## src/rtl/programable_n_bit_arith_sequencer.sv

```systemverilog
// WIDTH-bit arithmetic sequencer: ADD/SUB in one step, shift-add MUL and restoring DIV over WIDTH steps.
// Optional JAM abort input is enabled by defining JAM_ABORT_EN.
module programable_n_bit_arith_sequencer #(
    parameter int WIDTH = 8,
    parameter int CNT_W = 6
) (
    input  logic             SYSTEM_CLK,
    input  logic             RESET,
    input  logic [3:0]       OPCODE,
    input  logic [WIDTH-1:0] DATA_IN_A,
    input  logic [WIDTH-1:0] DATA_IN_B,
    input  logic             GO_BAR,
`ifdef JAM_ABORT_EN
    input  logic             JAM,
`endif
    output logic [WIDTH-1:0] DATA_OUT,
    output logic [WIDTH-1:0] DATA_OUT_HI,
    output logic             CARRY,
    output logic             BUSY,
    output logic             DONE,
    output logic             ERROR
);
    localparam logic [3:0] OP_NOP = 4'b0000;
    localparam logic [3:0] OP_ADD = 4'b0011;
    localparam logic [3:0] OP_SUB = 4'b0111;
    localparam logic [3:0] OP_MUL = 4'b1100;
    localparam logic [3:0] OP_DIV = 4'b1101;

    typedef enum logic [1:0] {S_IDLE, S_EXEC, S_ITER, S_FINISH} state_t;

    state_t           r_state, w_next;
    logic             r_armed;
    logic [3:0]       r_op;
    logic [WIDTH-1:0] r_a, r_b;
    logic [CNT_W-1:0] r_cnt;
    logic [WIDTH-1:0] r_hi, r_lo;
    logic [WIDTH-1:0] r_dout, r_dout_hi;
    logic             r_carry, r_busy, r_done, r_error;

    logic             w_jam, w_abort, w_accept, w_iter_start;
    logic [WIDTH:0]   w_add, w_sub, w_msum, w_madd, w_dshift, w_ddiff;
    logic             w_dge;

`ifdef JAM_ABORT_EN
    assign w_jam = JAM;
`else
    assign w_jam = 1'b0;
`endif

    assign w_abort      = w_jam && (r_state != S_IDLE);
    assign w_accept     = (r_state == S_IDLE) && !GO_BAR && r_armed;
    assign w_iter_start = (OPCODE == OP_MUL) || ((OPCODE == OP_DIV) && (DATA_IN_B != '0));

    assign w_add = {1'b0, r_a} + {1'b0, r_b};
    assign w_sub = {1'b0, r_a} - {1'b0, r_b};

    // Multiply: {r_hi,r_lo} holds partial product over the multiplier, shifted right each step.
    assign w_msum = {1'b0, r_hi} + {1'b0, r_b};
    assign w_madd = r_lo[0] ? w_msum : {1'b0, r_hi};

    // Divide: r_hi is the partial remainder, r_lo shifts dividend bits out and quotient bits in.
    assign w_dshift = {r_hi, r_lo[WIDTH-1]};
    assign w_ddiff  = w_dshift - {1'b0, r_b};
    assign w_dge    = (w_dshift >= {1'b0, r_b});

    always_ff @(posedge SYSTEM_CLK) begin
        if (!RESET) r_state <= S_IDLE;
        else        r_state <= w_next;
    end

    always_comb begin
        w_next = r_state;
        case (r_state)
            S_IDLE:   if (w_accept) w_next = w_iter_start ? S_ITER : S_EXEC;
            S_EXEC:   w_next = S_FINISH;
            S_ITER:   if (r_cnt == '0) w_next = S_FINISH;
            S_FINISH: w_next = S_IDLE;
            default:  w_next = S_IDLE;
        endcase
        if (w_abort) w_next = S_IDLE;
    end

    always_ff @(posedge SYSTEM_CLK) begin
        if (!RESET) begin
            r_armed   <= 1'b1;
            r_op      <= '0;
            r_a       <= '0;
            r_b       <= '0;
            r_cnt     <= '0;
            r_hi      <= '0;
            r_lo      <= '0;
            r_dout    <= '0;
            r_dout_hi <= '0;
            r_carry   <= 1'b0;
            r_busy    <= 1'b0;
            r_done    <= 1'b0;
            r_error   <= 1'b0;
        end else begin
            if (GO_BAR) r_armed <= 1'b1;
            if (w_abort) begin
                r_busy  <= 1'b0;
                r_done  <= 1'b0;
                r_error <= 1'b1;
            end else begin
                case (r_state)
                    S_IDLE: if (w_accept) begin
                        r_armed <= 1'b0;
                        r_op    <= OPCODE;
                        r_a     <= DATA_IN_A;
                        r_b     <= DATA_IN_B;
                        r_cnt   <= CNT_W'(WIDTH);
                        r_hi    <= '0;
                        r_lo    <= DATA_IN_A;
                        r_error <= 1'b0;
                        r_busy  <= 1'b1;
                    end
                    S_EXEC: begin
                        r_busy <= 1'b0;
                        r_done <= 1'b1;
                        case (r_op)
                            OP_ADD: begin
                                r_dout    <= w_add[WIDTH-1:0];
                                r_dout_hi <= '0;
                                r_carry   <= w_add[WIDTH];
                            end
                            OP_SUB: begin
                                r_dout    <= w_sub[WIDTH-1:0];
                                r_dout_hi <= '0;
                                r_carry   <= w_sub[WIDTH];
                            end
                            OP_DIV: begin
                                r_dout    <= '1;
                                r_dout_hi <= r_a;
                                r_carry   <= 1'b0;
                                r_error   <= 1'b1;
                            end
                            OP_NOP:  ;
                            default: r_error <= 1'b1;
                        endcase
                    end
                    S_ITER: begin
                        if (r_cnt != '0) begin
                            r_cnt <= r_cnt - 1'b1;
                            if (r_op == OP_MUL) begin
                                r_hi <= w_madd[WIDTH:1];
                                r_lo <= {w_madd[0], r_lo[WIDTH-1:1]};
                            end else begin
                                r_hi <= w_dge ? w_ddiff[WIDTH-1:0] : w_dshift[WIDTH-1:0];
                                r_lo <= {r_lo[WIDTH-2:0], w_dge};
                            end
                        end else begin
                            r_dout    <= r_lo;
                            r_dout_hi <= r_hi;
                            r_carry   <= 1'b0;
                            r_busy    <= 1'b0;
                            r_done    <= 1'b1;
                        end
                    end
                    S_FINISH: r_done <= 1'b0;
                    default:  ;
                endcase
            end
        end
    end

    assign DATA_OUT    = r_dout;
    assign DATA_OUT_HI = r_dout_hi;
    assign CARRY       = r_carry;
    assign BUSY        = r_busy;
    assign DONE        = r_done;
    assign ERROR       = r_error;
endmodule

```

## config.mk

```make
export PLATFORM = ihp-sg13g2
export DESIGN_NAME = programable_n_bit_arith_sequencer
export DESIGN_NICKNAME = d
export VERILOG_FILES = /design/src/rtl/programable_n_bit_arith_sequencer.sv
export SDC_FILE = /design/constraint.sdc
export NUM_CORES = 1
export LEC_CHECK = 0
export BUFFER_PORTS_ARGS = -buffer_cell sg13g2_buf_4
export CAP_MARGIN = 20
export CORE_MARGIN = 18
export CORE_UTILIZATION = 45
export CTS_CLUSTER_SIZE = 8
export DETAILED_ROUTE_END_ITERATION = 8
export PLACE_DENSITY_LB_ADDON = 0.1
export SLEW_MARGIN = 25
export SYNTH_ARGS = -nofsm -noshare
export SYNTH_HDL_FRONTEND = slang
export SYNTH_SLANG_ARGS = --single-unit
```

## constraint.sdc

```tcl
create_clock -name SYSTEM_CLK -period 2.2 [get_ports SYSTEM_CLK]
set_clock_uncertainty 0.2 [all_clocks]
set_input_delay 0.11 -clock SYSTEM_CLK [delete_from_list [all_inputs] [get_ports SYSTEM_CLK]]
set_output_delay 0.11 -clock SYSTEM_CLK [all_outputs]
set_load 0.01 [all_outputs]
```

After elaboration in Yosys (flattened, before gate mapping) --
Cells that the tools add are included.
Storage, ports and cells: register bits after elaboration 65, output and inout port bits 20
Operators by class: reductions and logical operators 25, mux-type cells 36, order comparisons 1, equal/unequal tests 16, add/subtract/negate cells 5
Operator list (number):
- 8-bit case mux with 2 select lines | 5
- 8-bit 2-to-1 mux | 9
- 8-bit case mux with 3 select lines | 1
- 8-bit by 8-bit adder with 9-bit output | 2
- 4-bit equality test, second input constant | 4
- 3-bit AND reduction | 5
- 6-bit 2-to-1 mux | 2
- 6-bit case mux with 2 select lines | 1
- 2-bit != test, second input constant | 5
- 9-bit by 8-bit >= comparator with 1-bit output | 1
- 9-bit 2-to-1 mux | 1
- 1-bit case mux with 3 select lines | 3
- 8-bit by 8-bit subtractor with 9-bit output | 1
- 1-bit 2-to-1 mux | 8
- 2-bit case mux with 4 select lines | 1
- 8-bit nonzero test | 1
- 8-bit subtractor | 1
- 6-bit logical NOT | 1
- 2-bit 2-to-1 mux | 3
- 2-bit AND reduction | 3
- 2-bit nonzero test | 3
- 3-bit nonzero test | 2
- 6-bit nonzero test | 1
- 6-bit by 1-bit subtractor with 6-bit output, second input constant | 1
- other kinds (14) | 18

Depth between registers and ports, before layout --
Gate-level depths: netlist of the first run.
depth after elaboration 6, mapped depth 11, mapped depth without buffers 8

Worst setup path after synthesis of the first run --
No wires, ideal clock.
path kind register to register, start register r_b[0], end register r_hi[6], required time 1876 ps, path buffers 1, path slack 584 ps, cell stages (with the launch flop) 10, library setup time 124 ps, period minus slack after synthesis 1616 ps, arrival 1292 ps, cells stage by stage dfrbpq_1 buf_16 and2_2 a221oi_1 nor4_2 a221oi_1 or3_2 nand2_2 a221oi_1 or4_1
Between the ends: cells in the longest elaborated chain, start to end 5, elaborated cells on any way between the ends 8, classes of those cells add/sub (2); order compare (1); mux (5)
Ends and longest elaborated chain:
- start, declared | line 34 | logic [WIDTH-1:0] r_a, r_b;
- start signal, assigned | line 88 | r_b <= '0;
- start signal, assigned | line 110 | r_b <= DATA_IN_B;
- 8-bit subtractor, or another cell as far along | line 63 | assign w_ddiff = w_dshift - {1'b0, r_b};
- 8-bit 2-to-1 mux / 9-bit 2-to-1 mux (equally long branches) | line 148, 59
- 8-bit 2-to-1 mux * | line 144 | if (r_op == OP_MUL) begin
- 8-bit 2-to-1 mux * | line 142 | if (r_cnt != '0) begin
- 8-bit case mux with 2 select lines * | line 105 | case (r_state)
- end signal, assigned | line 145 | r_hi <= w_madd[WIDTH:1];
- end signal, assigned | line 148 | r_hi <= w_dge ? w_ddiff[WIDTH-1:0] : w_dshift[WIDTH-1:0];
- end, declared | line 36 | logic [WIDTH-1:0] r_hi, r_lo;
Every way passes the cells marked *; elsewhere a longest branch is shown, timed or not. The select of a mux whose other input is x is not followed. A chain may end at the register's enable or synchronous reset.

Final worst setup path of the first run --
start register r_b[2], end register r_hi[2]
Same word-level chain as after synthesis.

==> metrics.md, run 1 <==
| Metric | Value |
|---|---|
| Status | complete, but fails checks |
| Failing checks | max-fanout violations |
| GRT overflow | 0 |
| Max Cap Viol | 0 |
| Syn_area_per_cell | 13.58 um2 |
| GRT Total Usage | 0.09045 |
| Crit Path Category | flop to flop |
| Die width | 180.5 um |
| Total number of yosys warnings | 1 |
| Critical Path AT | 1.81 ns |
| Clock Path Buffers | 2 |
| Clk slew on worst S/H paths | 0.03 ns |
| Relative slew margins | 0.8336 |
| CTS sink cnt | 65 |
| Seq cells post-synth | 65 |
| Initial Util | 0.4668 |
| DRT Pass-1 Iters | 5 |
| Crit-path slowest cell | or4_1 |
| H-Tree Depth | 4 |
| Worst slew pin tran | 0.4172 ns |
| End-of-flow core utilization | 0.5592 |
| Count of cell types in the netlist | 42 |
| Initial antenna violation count | 0 |
| Leakage | 0.6062 uW |
| Setup TNS | 0 ns |
| Final setup fails | 0 |
| Core ar. | 20140 um2 |
| Worst path bufs/invs | 2 |
| # rows | 37 |
| Power per cell area | 438.8 nW/um2 |
| Area Growth Syn to Fin | 19.80% |
| Post_cts resized | 0 |
| Cells after DPL | 800 |
| Tapcells | 0 |
| Fmax | 538.2 MHz |
| I/O pins | 43 |
| Worst min path class | flop to flop |
| Switching Share | 0.2835 |
| Clock root buffer | buf_8 |
| Avg WL per Cell | 25.00 um |
| Switching pwr | approximately 1400 uW |
| Critical Path RT | 2.15 ns |
| Post-DP HPWL | 16.58 mm |
| Vias per cell | 6.114 |
| Clock share of power | 0.319 |
| Nets | 864 |
| Post-CTS setup buffers | 0 |
| Routability cong. | approximately 0.5 |
| RSZ-0062 raised after global routing | no |
| First-pass GRT wire length | 34.51 mm |
| Pin count of the biggest net entering global routing | 17 |
| Max-fanout violation count | 1 |
| Die height | approximately 180 um |
| Hold Buf Count CTS | 22 |
| Num CTS Buffers | 17 |
| Remaining routing DRC violations | 0 |
| Final Slew Violations | 0 |
| Sequential share of power | 0.405 |
| FILL cells | 1201 |
| Sequential share of the synthesized area | 0.3387 |
| Compound-Gate Fraction of Synth Area | 0.1855 |
| CP Launch Type | flop |
| Worst VDD drop | 18.29 mV |
| Post-Syn Area | 9400 um2 |
| Most frequent CP cell | a221oi_1 |
| Delay of the slowest critical-path stage | 0.33 ns |
| Minimum clock period | 1.858 ns |
| Pwr Total | 4942 uW |
| Logic pwr share | 0.276 |
| Tcrit/Tclk final | 0.8446 |
| Share of layout cells above drive strength 1 | 0.09602 |
| Antenna Nets Post-Route | 0 |
| Worst-path fanout max | 7 |
| Delay-heaviest family, CP | simple AND/OR/NAND/NOR gates |
| Simple-gate share of the synthesized area | 0.3009 |
| Largest family of logic cells by synthesized area | simple AND/OR/NAND/NOR gates |
| Post-layout instance count excluding filler cells | 854 |
| Fin. Hold Viols | 0 |
| Initial DRC Count | 330 |
| Final WL | 21.35 mm |
| Mux contribution to synthesized area | 0.01158 |
| Die ar. | around 33000 um2 |
| # diodes | 0 |
| Vias in the first global route | around 5400 |
| Port Buffers | 42 |
| Total internal power | ~3500 uW |
| Via Count | ~5200 |
| Cell chain of the critical path | buf_1 -> inv_1 -> a221oi_1 -> or3_1 -> a221oi_1 -> or4_1 -> nand3_1 -> xor2_1 -> a221oi_1 |
| Cells after Synth | 692 |
| XOR/XNOR Fraction of Synth Area | 0.05250 |
| Worst-Skew Late Latency | about 0.30 ns |
| Setup crit end kind | flop |
| CTS tree | built |
-- power by group through the flow --
| stage | sequential (uW) | clock [uW] | combinational, uW |
|---|---|---|---|
| after detailed placement | 2020 | 0 | 1320 |
| after global routing | 2020 | 1660 | 1520 |
| after global placement | 2010 | 0 | 1300 |
| final | 2000 | 1580 | 1360 |
| after CTS | 2000 | 1600 | 1360 |
| after floorplan | 1960 | 0 | 1040 |
-- sequential cells by signal (all words and copies together), names as in the netlist, 2 cells and up --
signal       flops
DATA_OUT_HI      8
r_lo             8
r_hi             8
r_a              8
r_b              8
r_cnt            6
DATA_OUT         8
r_op             4
r_state          2
-- layer usage --
metal	global-route usage	wire length, um	up-vias
Metal3	0.1350	8755	183
Metal4	0.006697	1128	2
Metal1	-	-	2665
Metal2	0.2325	11460	2371
Metal5	0	3	-
-- worst min-delay path: stages (launching register included) --
cell	delay, ns
dfrbpq_1	0.17
nand2_1	0.03
a21oi_1	0.05
-- final cells by class --
type	count	area, um2	share of cell area
Clock inverter	15	81.65	0.007250
Tie cell	65	471.7	0.04189
Sequential cell	65	3184	0.2827
Timing Repair Buffer	134	1481	0.1315
Inverter	20	119.8	0.01063
Clock buffer	17	749.3	0.06654
Multi-Input combinational cell	538	5175	0.4595
-- cell usage after synthesis, drive strengths merged --
library cell	n	area (um2)
xor2	11	159.7
xnor2	23	333.8
nand2b	20	181.4
or4	2	29.03
nor2	85	620.5
nand2	81	598.8
a21o	10	127.0
dfrbpq	65	3184
nand4	9	97.98
buf	68	914.5
nor2b	16	156.0
or3	5	65.32
nor4	8	108.9
tiehi	1	7.258
or2	17	161.5
inv	20	119.8
a22oi	8	86.79
nand3b	5	63.50
a21oi	77	704.0
and2	16	147.0
nor3	34	315.7
o21ai	51	462.7
nand3	24	217.7
and3	4	50.80
and4	1	14.52
mux2	6	108.9
a221oi	25	362.9
-- worst paths after layout --
kind,from,end,slack [ns],cells after the start
worst max register to register,r_b[2],r_hi[2],0.34,9
worst min register to register,DATA_OUT[1],DATA_OUT[1],0.1,2
worst min-delay path,DATA_OUT[1],DATA_OUT[1],0.1,2
worst max-delay path,r_b[2],r_hi[2],0.34,9
-- per-stage QoR --
stage / area [um2] / setup slack [ns] / hold WS, ns
6_report: 11260 / 0.3418 / 0.09759
5_1_grt: 11260 / 0.2179 / 0.1161
4_1_cts: 11260 / 0.3440 / 0.1023
3_5_place_dp: 10070 / 0.3765 / 0.08898
3_3_place_gp: 10070 / 0.4258 / 0.08090
2_1_floorplan: 9865 / 0.5837 / 0.01576
-- cell usage in the layout, fill, tap and decap left out, types with 24 or more instances in the layout --
master | netlist | final
inv_1 | 16 | 31
nand2_1 | 78 | 78
dfrbpq_1 | 65 | 65
nor2_1 | 84 | 84
nand3_1 | 24 | 24
tiehi | 1 | 65
nor3_1 | 33 | 33
a221oi_1 | 25 | 25
buf_1 | 23 | 68
a21oi_1 | 76 | 76
buf_4 | 9 | 42
o21ai_1 | 51 | 51
-- kinds of logic (layout without fill, tap and decap cells) --
family	after synthesis	in the layout
AOI/OAI and AO/OA	171	171
xor gates and xnor gates	34	34
buffers and inverters	88	186
DFF	65	65
muxes	6	6
other	1	65
and+or+nand+nor	327	327
Power figures use the tool's default switching activity.
==> inputs of run 2 (changes only) <==
==> constraint.sdc (replaced) <==
create_clock -name SYSTEM_CLK -period 1.8 [get_ports SYSTEM_CLK]
set_clock_uncertainty 0.2 [all_clocks]
set_input_delay 0.09 -clock SYSTEM_CLK [delete_from_list [all_inputs] [get_ports SYSTEM_CLK]]
set_output_delay 0.09 -clock SYSTEM_CLK [all_outputs]
set_load 0.01 [all_outputs]
==> metrics.md, run 2 (synthesized netlist as in run 1, its figures left out) <==
| Metric | Value |
|---|---|
| GRT overflow | 0 (unchanged) |
| Avg WL per Cell | 24.61 um (-1.6%) |
| R2R Path Start | r_hi[0] |
| Die width | 180.5 um (unchanged) |
| CTS sink cnt | 65 (unchanged) |
| # rows | 37 (unchanged) |
| Area Growth Syn to Fin | 24.73% |
| Worst-Skew Late Latency | 0.30 ns (about the same) |
| # diodes | 0 (unchanged) |
| Final WL | 22.18 mm (+3.9%) |
| Worst VDD drop | 7.775 mV (-57%) |
| Tapcells | 0 (unchanged) |
| Worst slew pin tran | 0.4110 ns (-0.006191 ns) |
| Num CTS Buffers | 17 (unchanged) |
| Critical Path AT | 1.70 ns (-0.11 ns) |
| Clock root buffer | buf_8 |
| First-pass GRT wire length | 34.91 mm (+1.1%) |
| Initial Util | 0.4668 (unchanged) |
| Power per cell area | 525.6 nW/um2 (+20%) |
| Tcrit/Tclk final | 0.9600 (+0.1153) |
| Pin count of the biggest net entering global routing | 17 (unchanged) |
| Clk slew on worst S/H paths | 0.03 ns (about the same) |
| Share of layout cells above drive strength 1 | 0.1188 (+0.02274) |
| Final setup fails | 0 (unchanged) |
| Logic pwr share | 0.291 (+0.015) |
| Switching Share | 0.2832 (-0.0003367) |
| Status | complete, but fails checks |
| Via Count | 5478 (+4.9%) |
| Clock Path Buffers | 2 (unchanged) |
| Sequential share of power | 0.397 (-0.008) |
| Crit Path Category | flop to flop |
| Port Buffers | 42 (unchanged) |
| Hold_sp | DATA_OUT[1] |
| Total internal power | 4417 uW (+25%) |
| CTS tree | built |
| Place WS | 0.005171 ns (-0.3714 ns) |
| Vias in the first global route | 5387 (+0.60%) |
| DRT Pass-1 Iters | 4 (-1) |
| Pwr Total | 6163 uW (+25%) |
| Most common cell after layout, fill and taps aside | buf_1 |
| Worst-path fanout max | 5 (-2) |
| Clock share of power | 0.312 (-0.007) |
| Remaining routing DRC violations | 0 (unchanged) |
| Max Cap Viol | 0 (unchanged) |
| GRT Total Usage | 0.09167 (+0.001220) |
| Most frequent cells in the layout | buf_1 (96), nor2_1 (82), nand2_1 (78), a21oi_1 (74), tiehi (65) |
| Failing checks | max-fanout violations |
| Critical Path RT | 1.78 ns (-0.37 ns) |
| Post-DP HPWL | 17.08 mm (+3.0%) |
| Core ar. | 20140 um2 (unchanged) |
| Worst min path class | flop to flop |
| Setup crit end kind | flop |
| Switching pwr | 1745 uW (+25%) |
| Die height | 180.5 um (unchanged) |
| Minimum clock period | 1.728 ns (-0.1303 ns) |
| Vias per cell | 6.080 (-0.55%) |
| Final Slew Violations | 0 (unchanged) |
| Final worst slack | 0.07208 ns (-0.2697 ns) |
| Worst Setup SP | r_hi[0] |
| Fmax | 578.7 MHz (+7.5%) |
| I/O pins | 43 (unchanged) |
| Fin. Hold Viols | 0 (unchanged) |
| Leakage | 0.5952 uW (-1.8%) |
| Initial DRC Count | 389 (+18%) |
| Routability cong. | 0.4847 (-2.7%) |
| Initial antenna violation count | 0 (unchanged) |
| Relative slew margins | 0.8361 (+0.002468) |
| H-Tree Depth | 4 (unchanged) |
| Max-fanout violation count | 1 (unchanged) |
| Hold Worst Slack | 0.09663 ns (-0.0009607 ns) |
| Antenna Nets Post-Route | 0 (unchanged) |
| CP Launch Type | flop |
| Nets | 911 (+5.4%) |
| Die ar. | 32590 um2 (unchanged) |
[run 2: cell types whose count changed in the layout (fill, tap and decap cells not counted), sizes merged]
cell,delta
buf,+42
dlygate4sd3,+5
[run 2: final cells by class]
class / instances / area [um2]
clock buffers: 17 / 749.3
fillers: 1134 / 8415
multi-input cells: 538 / 5206
repair buffers: 181 / 1903
clock inverters: 15 / 81.65
tie cells: 65 / 471.7
inverters: 20 / 121.6
flip-flops and latches: 65 / 3192
[run 2: per-stage QoR]
| step | cells | TNS (ns) | area, um2 | utilization |
|---|---|---|---|---|
| 6_report | 901 | 0 | 11720 | 0.5822 |
| 5_1_grt | 901 | -0.05397 | 11720 | 0.5822 |
| 4_1_cts | 882 | 0 | 11520 | 0.5722 |
| 3_5_place_dp | 823 | 0 | 10250 | 0.5090 |
| 3_3_place_gp | 823 | 0 | 10250 | 0.5090 |
| 2_1_floorplan | 756 | 0 | 9865 | - |
[run 2: worst paths after layout]
check | slack, ns | cells after the start | endpoint
hold / removal | 0.1 | 2 | DATA_OUT[1]
setup / recovery | 0.07 | 9 | r_hi[4]
setup reg to reg | 0.07 | 9 | r_hi[4]
hold reg to reg | 0.1 | 2 | DATA_OUT[1]
[run 2: power by group through the flow]
stage / combinational [uW] / sequential (uW) / clock (uW)
2_1_floorplan: 1270 / 2400 / 0
3_3_place_gp: 1640 / 2460 / 0
3_5_place_dp: 1660 / 2460 / 0
4_1_cts: 1720 / 2450 / 1950
5_1_grt: 1990 / 2470 / 2020
6_report: 1790 / 2450 / 1920
[run 2: repair_timing]
item                                    in CTS  in global routing
setup buffers                                0                 19
resized for setup                            0                 16
hold buffers                                27                  0
hold endpoints to repair                    44                  0
endpoints found under the setup margin       0                 25
[run 2: per-layer routing]
metal / part of all wire / wire length, um / GRT usage / up-vias
Metal5: 0 / 0 / 0 / -
Metal2: 0.51 / 11410 / 0.2416 / 2509
Metal3: 0.42 / 9332 / 0.1355 / 199
Metal4: 0.064 / 1429 / 0.002597 / 0
Metal1: - / - / - / 2770
[run 2: worst max-delay path: stages, from the launching register on]
cell and delay [ns]:
dfrbpq_1 0.21, nand2b_1 0.13, a221oi_1 0.19, or3_1 0.15, a221oi_1 0.07, or4_1 0.23
buf_1 0.10, nand3_1 0.05, mux2_1 0.17, a21o_1 0.10
==> inputs of run 3 (changes only) <==
--- a/config.mk
+++ b/config.mk
@@ -8,7 +8,7 @@
 export BUFFER_PORTS_ARGS = -buffer_cell sg13g2_buf_4
 export CAP_MARGIN = 20
 export CORE_MARGIN = 18
-export CORE_UTILIZATION = 45
+export CORE_UTILIZATION = 50
 export CTS_CLUSTER_SIZE = 8
 export DETAILED_ROUTE_END_ITERATION = 8
 export PLACE_DENSITY_LB_ADDON = 0.1
==> metrics.md, run 3 (synthesized netlist as in run 1, its figures left out) <==
| Metric | Value |
|---|---|
| Status | complete, but fails checks |
| Failing checks | max-fanout violations |
| Worst slew pin tran | 0.3021 ns (-0.1089 ns) |
| Share of layout cells above drive strength 1 | 0.1112 (-0.007518) |
| Switching pwr | 1602 uW (-8.2%) |
| Tcrit/Tclk final | 0.9577 (-0.002295) |
| Final WL | 20.68 mm (-6.7%) |
| Power per cell area | 478.4 nW/um2 (-9.0%) |
| Final setup fails | 0 (unchanged) |
| Routed wl Metal4 | 961 um (-33%) |
| H-Tree Depth | 4 (unchanged) |
| # diodes | 0 (unchanged) |
| Worst min path class | flop to flop |
| Die height | 173.1 um (-4.1%) |
| Relative slew margins | 0.8795 (+0.04343) |
| CTS sink cnt | 65 (unchanged) |
| Total internal power | 3695 uW (-16%) |
| # rows | 36 (-2.7%) |
| Place WS | 0.06775 ns (+0.06258 ns) |
| Final worst slack | 0.07621 ns (+0.004130 ns) |
| Pwr Total | 5298 uW (-14%) |
| Post-DP HPWL | 16.26 mm (-4.8%) |
| Area Growth Syn to Fin | 17.80% |
| Sequential share of power | 0.462 (+0.065) |
| Routed wl Metal3 | 8.551 mm (-8.4%) |
| Worst-Skew Late Latency | 0.35 ns (+0.05 ns) |
| Crit Path Category | flop to flop |
| First-pass GRT wire length | 32.92 mm (-5.7%) |
| Clock Path Buffers | 2 (unchanged) |
| Fin. Hold Viols | 0 (unchanged) |
| Clk slew on worst S/H paths | 0.03 ns (about the same) |
| Nets | 882 (-3.2%) |
| End-of-flow core utilization | 0.5948 (+0.01267) |
| Max-fanout violation count | 1 (unchanged) |
| Final Slew Violations | 0 (unchanged) |
| Antenna Nets Post-Route | 0 (unchanged) |
| Fmax | 580.1 MHz (+0.24%) |
| Critical Path RT | 1.80 ns (+0.02 ns) |
| Die width | 173.1 um (-4.1%) |
| Via Count | 5374 (-1.9%) |
| Worst-path fanout max | 8 (+3) |
| Clock share of power | 0.218 (-0.094) |
| Worst VDD drop | 4.391 mV (-44%) |
| Max Cap Viol | 0 (unchanged) |
| Vias in the first global route | 5127 (-4.8%) |
| CP Launch Type | flop |
| Avg WL per Cell | 23.72 um (-3.6%) |
| Num CTS Buffers | 17 (unchanged) |
| I/O pins | 43 (unchanged) |
| Port Buffers | 42 (unchanged) |
| Initial Util | 0.5050 (+0.03821) |
| Most common cell after layout, fill and taps aside | nor2_1 |
| Tapcells | 0 (unchanged) |
| Pin count of the biggest net entering global routing | 17 (unchanged) |
| Initial DRC Count | 340 (-13%) |
| Setup crit end kind | flop |
| Most frequent cells in the layout | nor2_1 (84), nand2_1 (78), a21oi_1 (76), buf_1 (72), tiehi (65) |
| Routability cong. | 0.4913 (+1.4%) |
| Initial antenna violation count | 0 (unchanged) |
| Leakage | 0.5207 uW (-13%) |
| DRT Pass-1 Iters | 4 (unchanged) |
| Logic pwr share | 0.319 (+0.028) |
| GRT overflow | 0 (unchanged) |
| Minimum clock period | 1.724 ns (-0.004130 ns) |
| CTS tree | built |
| Vias per cell | 6.163 (+1.4%) |
| Remaining routing DRC violations | 0 (unchanged) |
| Clock root buffer | buf_4 |
| Die ar. | 29970 um2 (-8.1%) |
| Critical Path AT | 1.72 ns (+0.02 ns) |
| Switching Share | 0.3024 (+0.01915) |
| Core ar. | 18620 um2 (-7.6%) |
| Routed length on Metal2 | 11.13 mm (-2.5%) |
| GRT Total Usage | 0.09401 (+0.002342) |
## run 3: cell count changes in the layout (fill, tap and decap cells not counted), sizes merged
cell / previous run / this run
dlygate4sd3: 27 / 23
buf: 171 / 146
## run 3: worst max-delay path, stage by stage, from the launching register on
cell	delay [ns]
dfrbpq_1	0.21
buf_2	0.14
nor2b_2	0.07
a221oi_1	0.06
or3_1	0.19
a221oi_1	0.16
or4_1	0.19
nand3_1	0.11
xor2_1	0.12
a221oi_1	0.13
## run 3: per-layer routing
| metal | global-route usage | up-vias | part of all wire |
|---|---|---|---|
| Metal1 | - | 2705 | - |
| Metal2 | 0.2479 | 2477 | 0.54 |
| Metal3 | 0.1402 | 188 | 0.41 |
| Metal4 | 0.001199 | 4 | 0.046 |
| Metal5 | 0 | - | 0.0020 |
## run 3: worst paths after layout
kind             from  endpoint  slack [ns]  cells past startpoint
max            r_b[1]   r_hi[2]        0.08                      9
min          r_cnt[5]  r_cnt[5]        0.09                      2
max reg2reg    r_b[1]   r_hi[2]        0.08                      9
min reg2reg  r_cnt[5]  r_cnt[5]        0.09                      2
## run 3: per-stage QoR
stage	instance area (um2)	std cells	TNS (ns)	hold WS [ns]
after CTS	11060	871	0	0.09168
after floorplan	9865	756	0	-0.004243
final	11070	872	0	0.09106
after global placement	10210	816	0	0.06521
after detailed placement	10210	816	0	0.07077
after global routing	11070	872	-0.0004896	0.06563
## run 3: power groups by stage
stage	Clock, uW	Sequential, uW	Combinational [uW]
after floorplan	0	2400	1270
final	1160	2450	1690
after global routing	1260	2480	1860
after detailed placement	0	2470	1630
after global placement	0	2460	1600
after CTS	1180	2450	1670
## run 3: cell type report
type,instances,area (um2)
Fill cell,1059,7542
Multi-Input combinational cell,538,5178
Sequential cell,65,3186
Timing Repair Buffer,152,1644
Tie cell,65,471.7
Clock buffer,17,391.9
Inverter,20,119.8
Clock inverter,15,81.65
## run 3: timing repair
action / 4_1_cts / 5_1_grt
endpoints found under the setup margin: 0 / 7
hold endpoints to repair: 42 / 0
hold buffers: 23 / 0
gates resized for setup: 0 / 3
setup buffers: 0 / 1
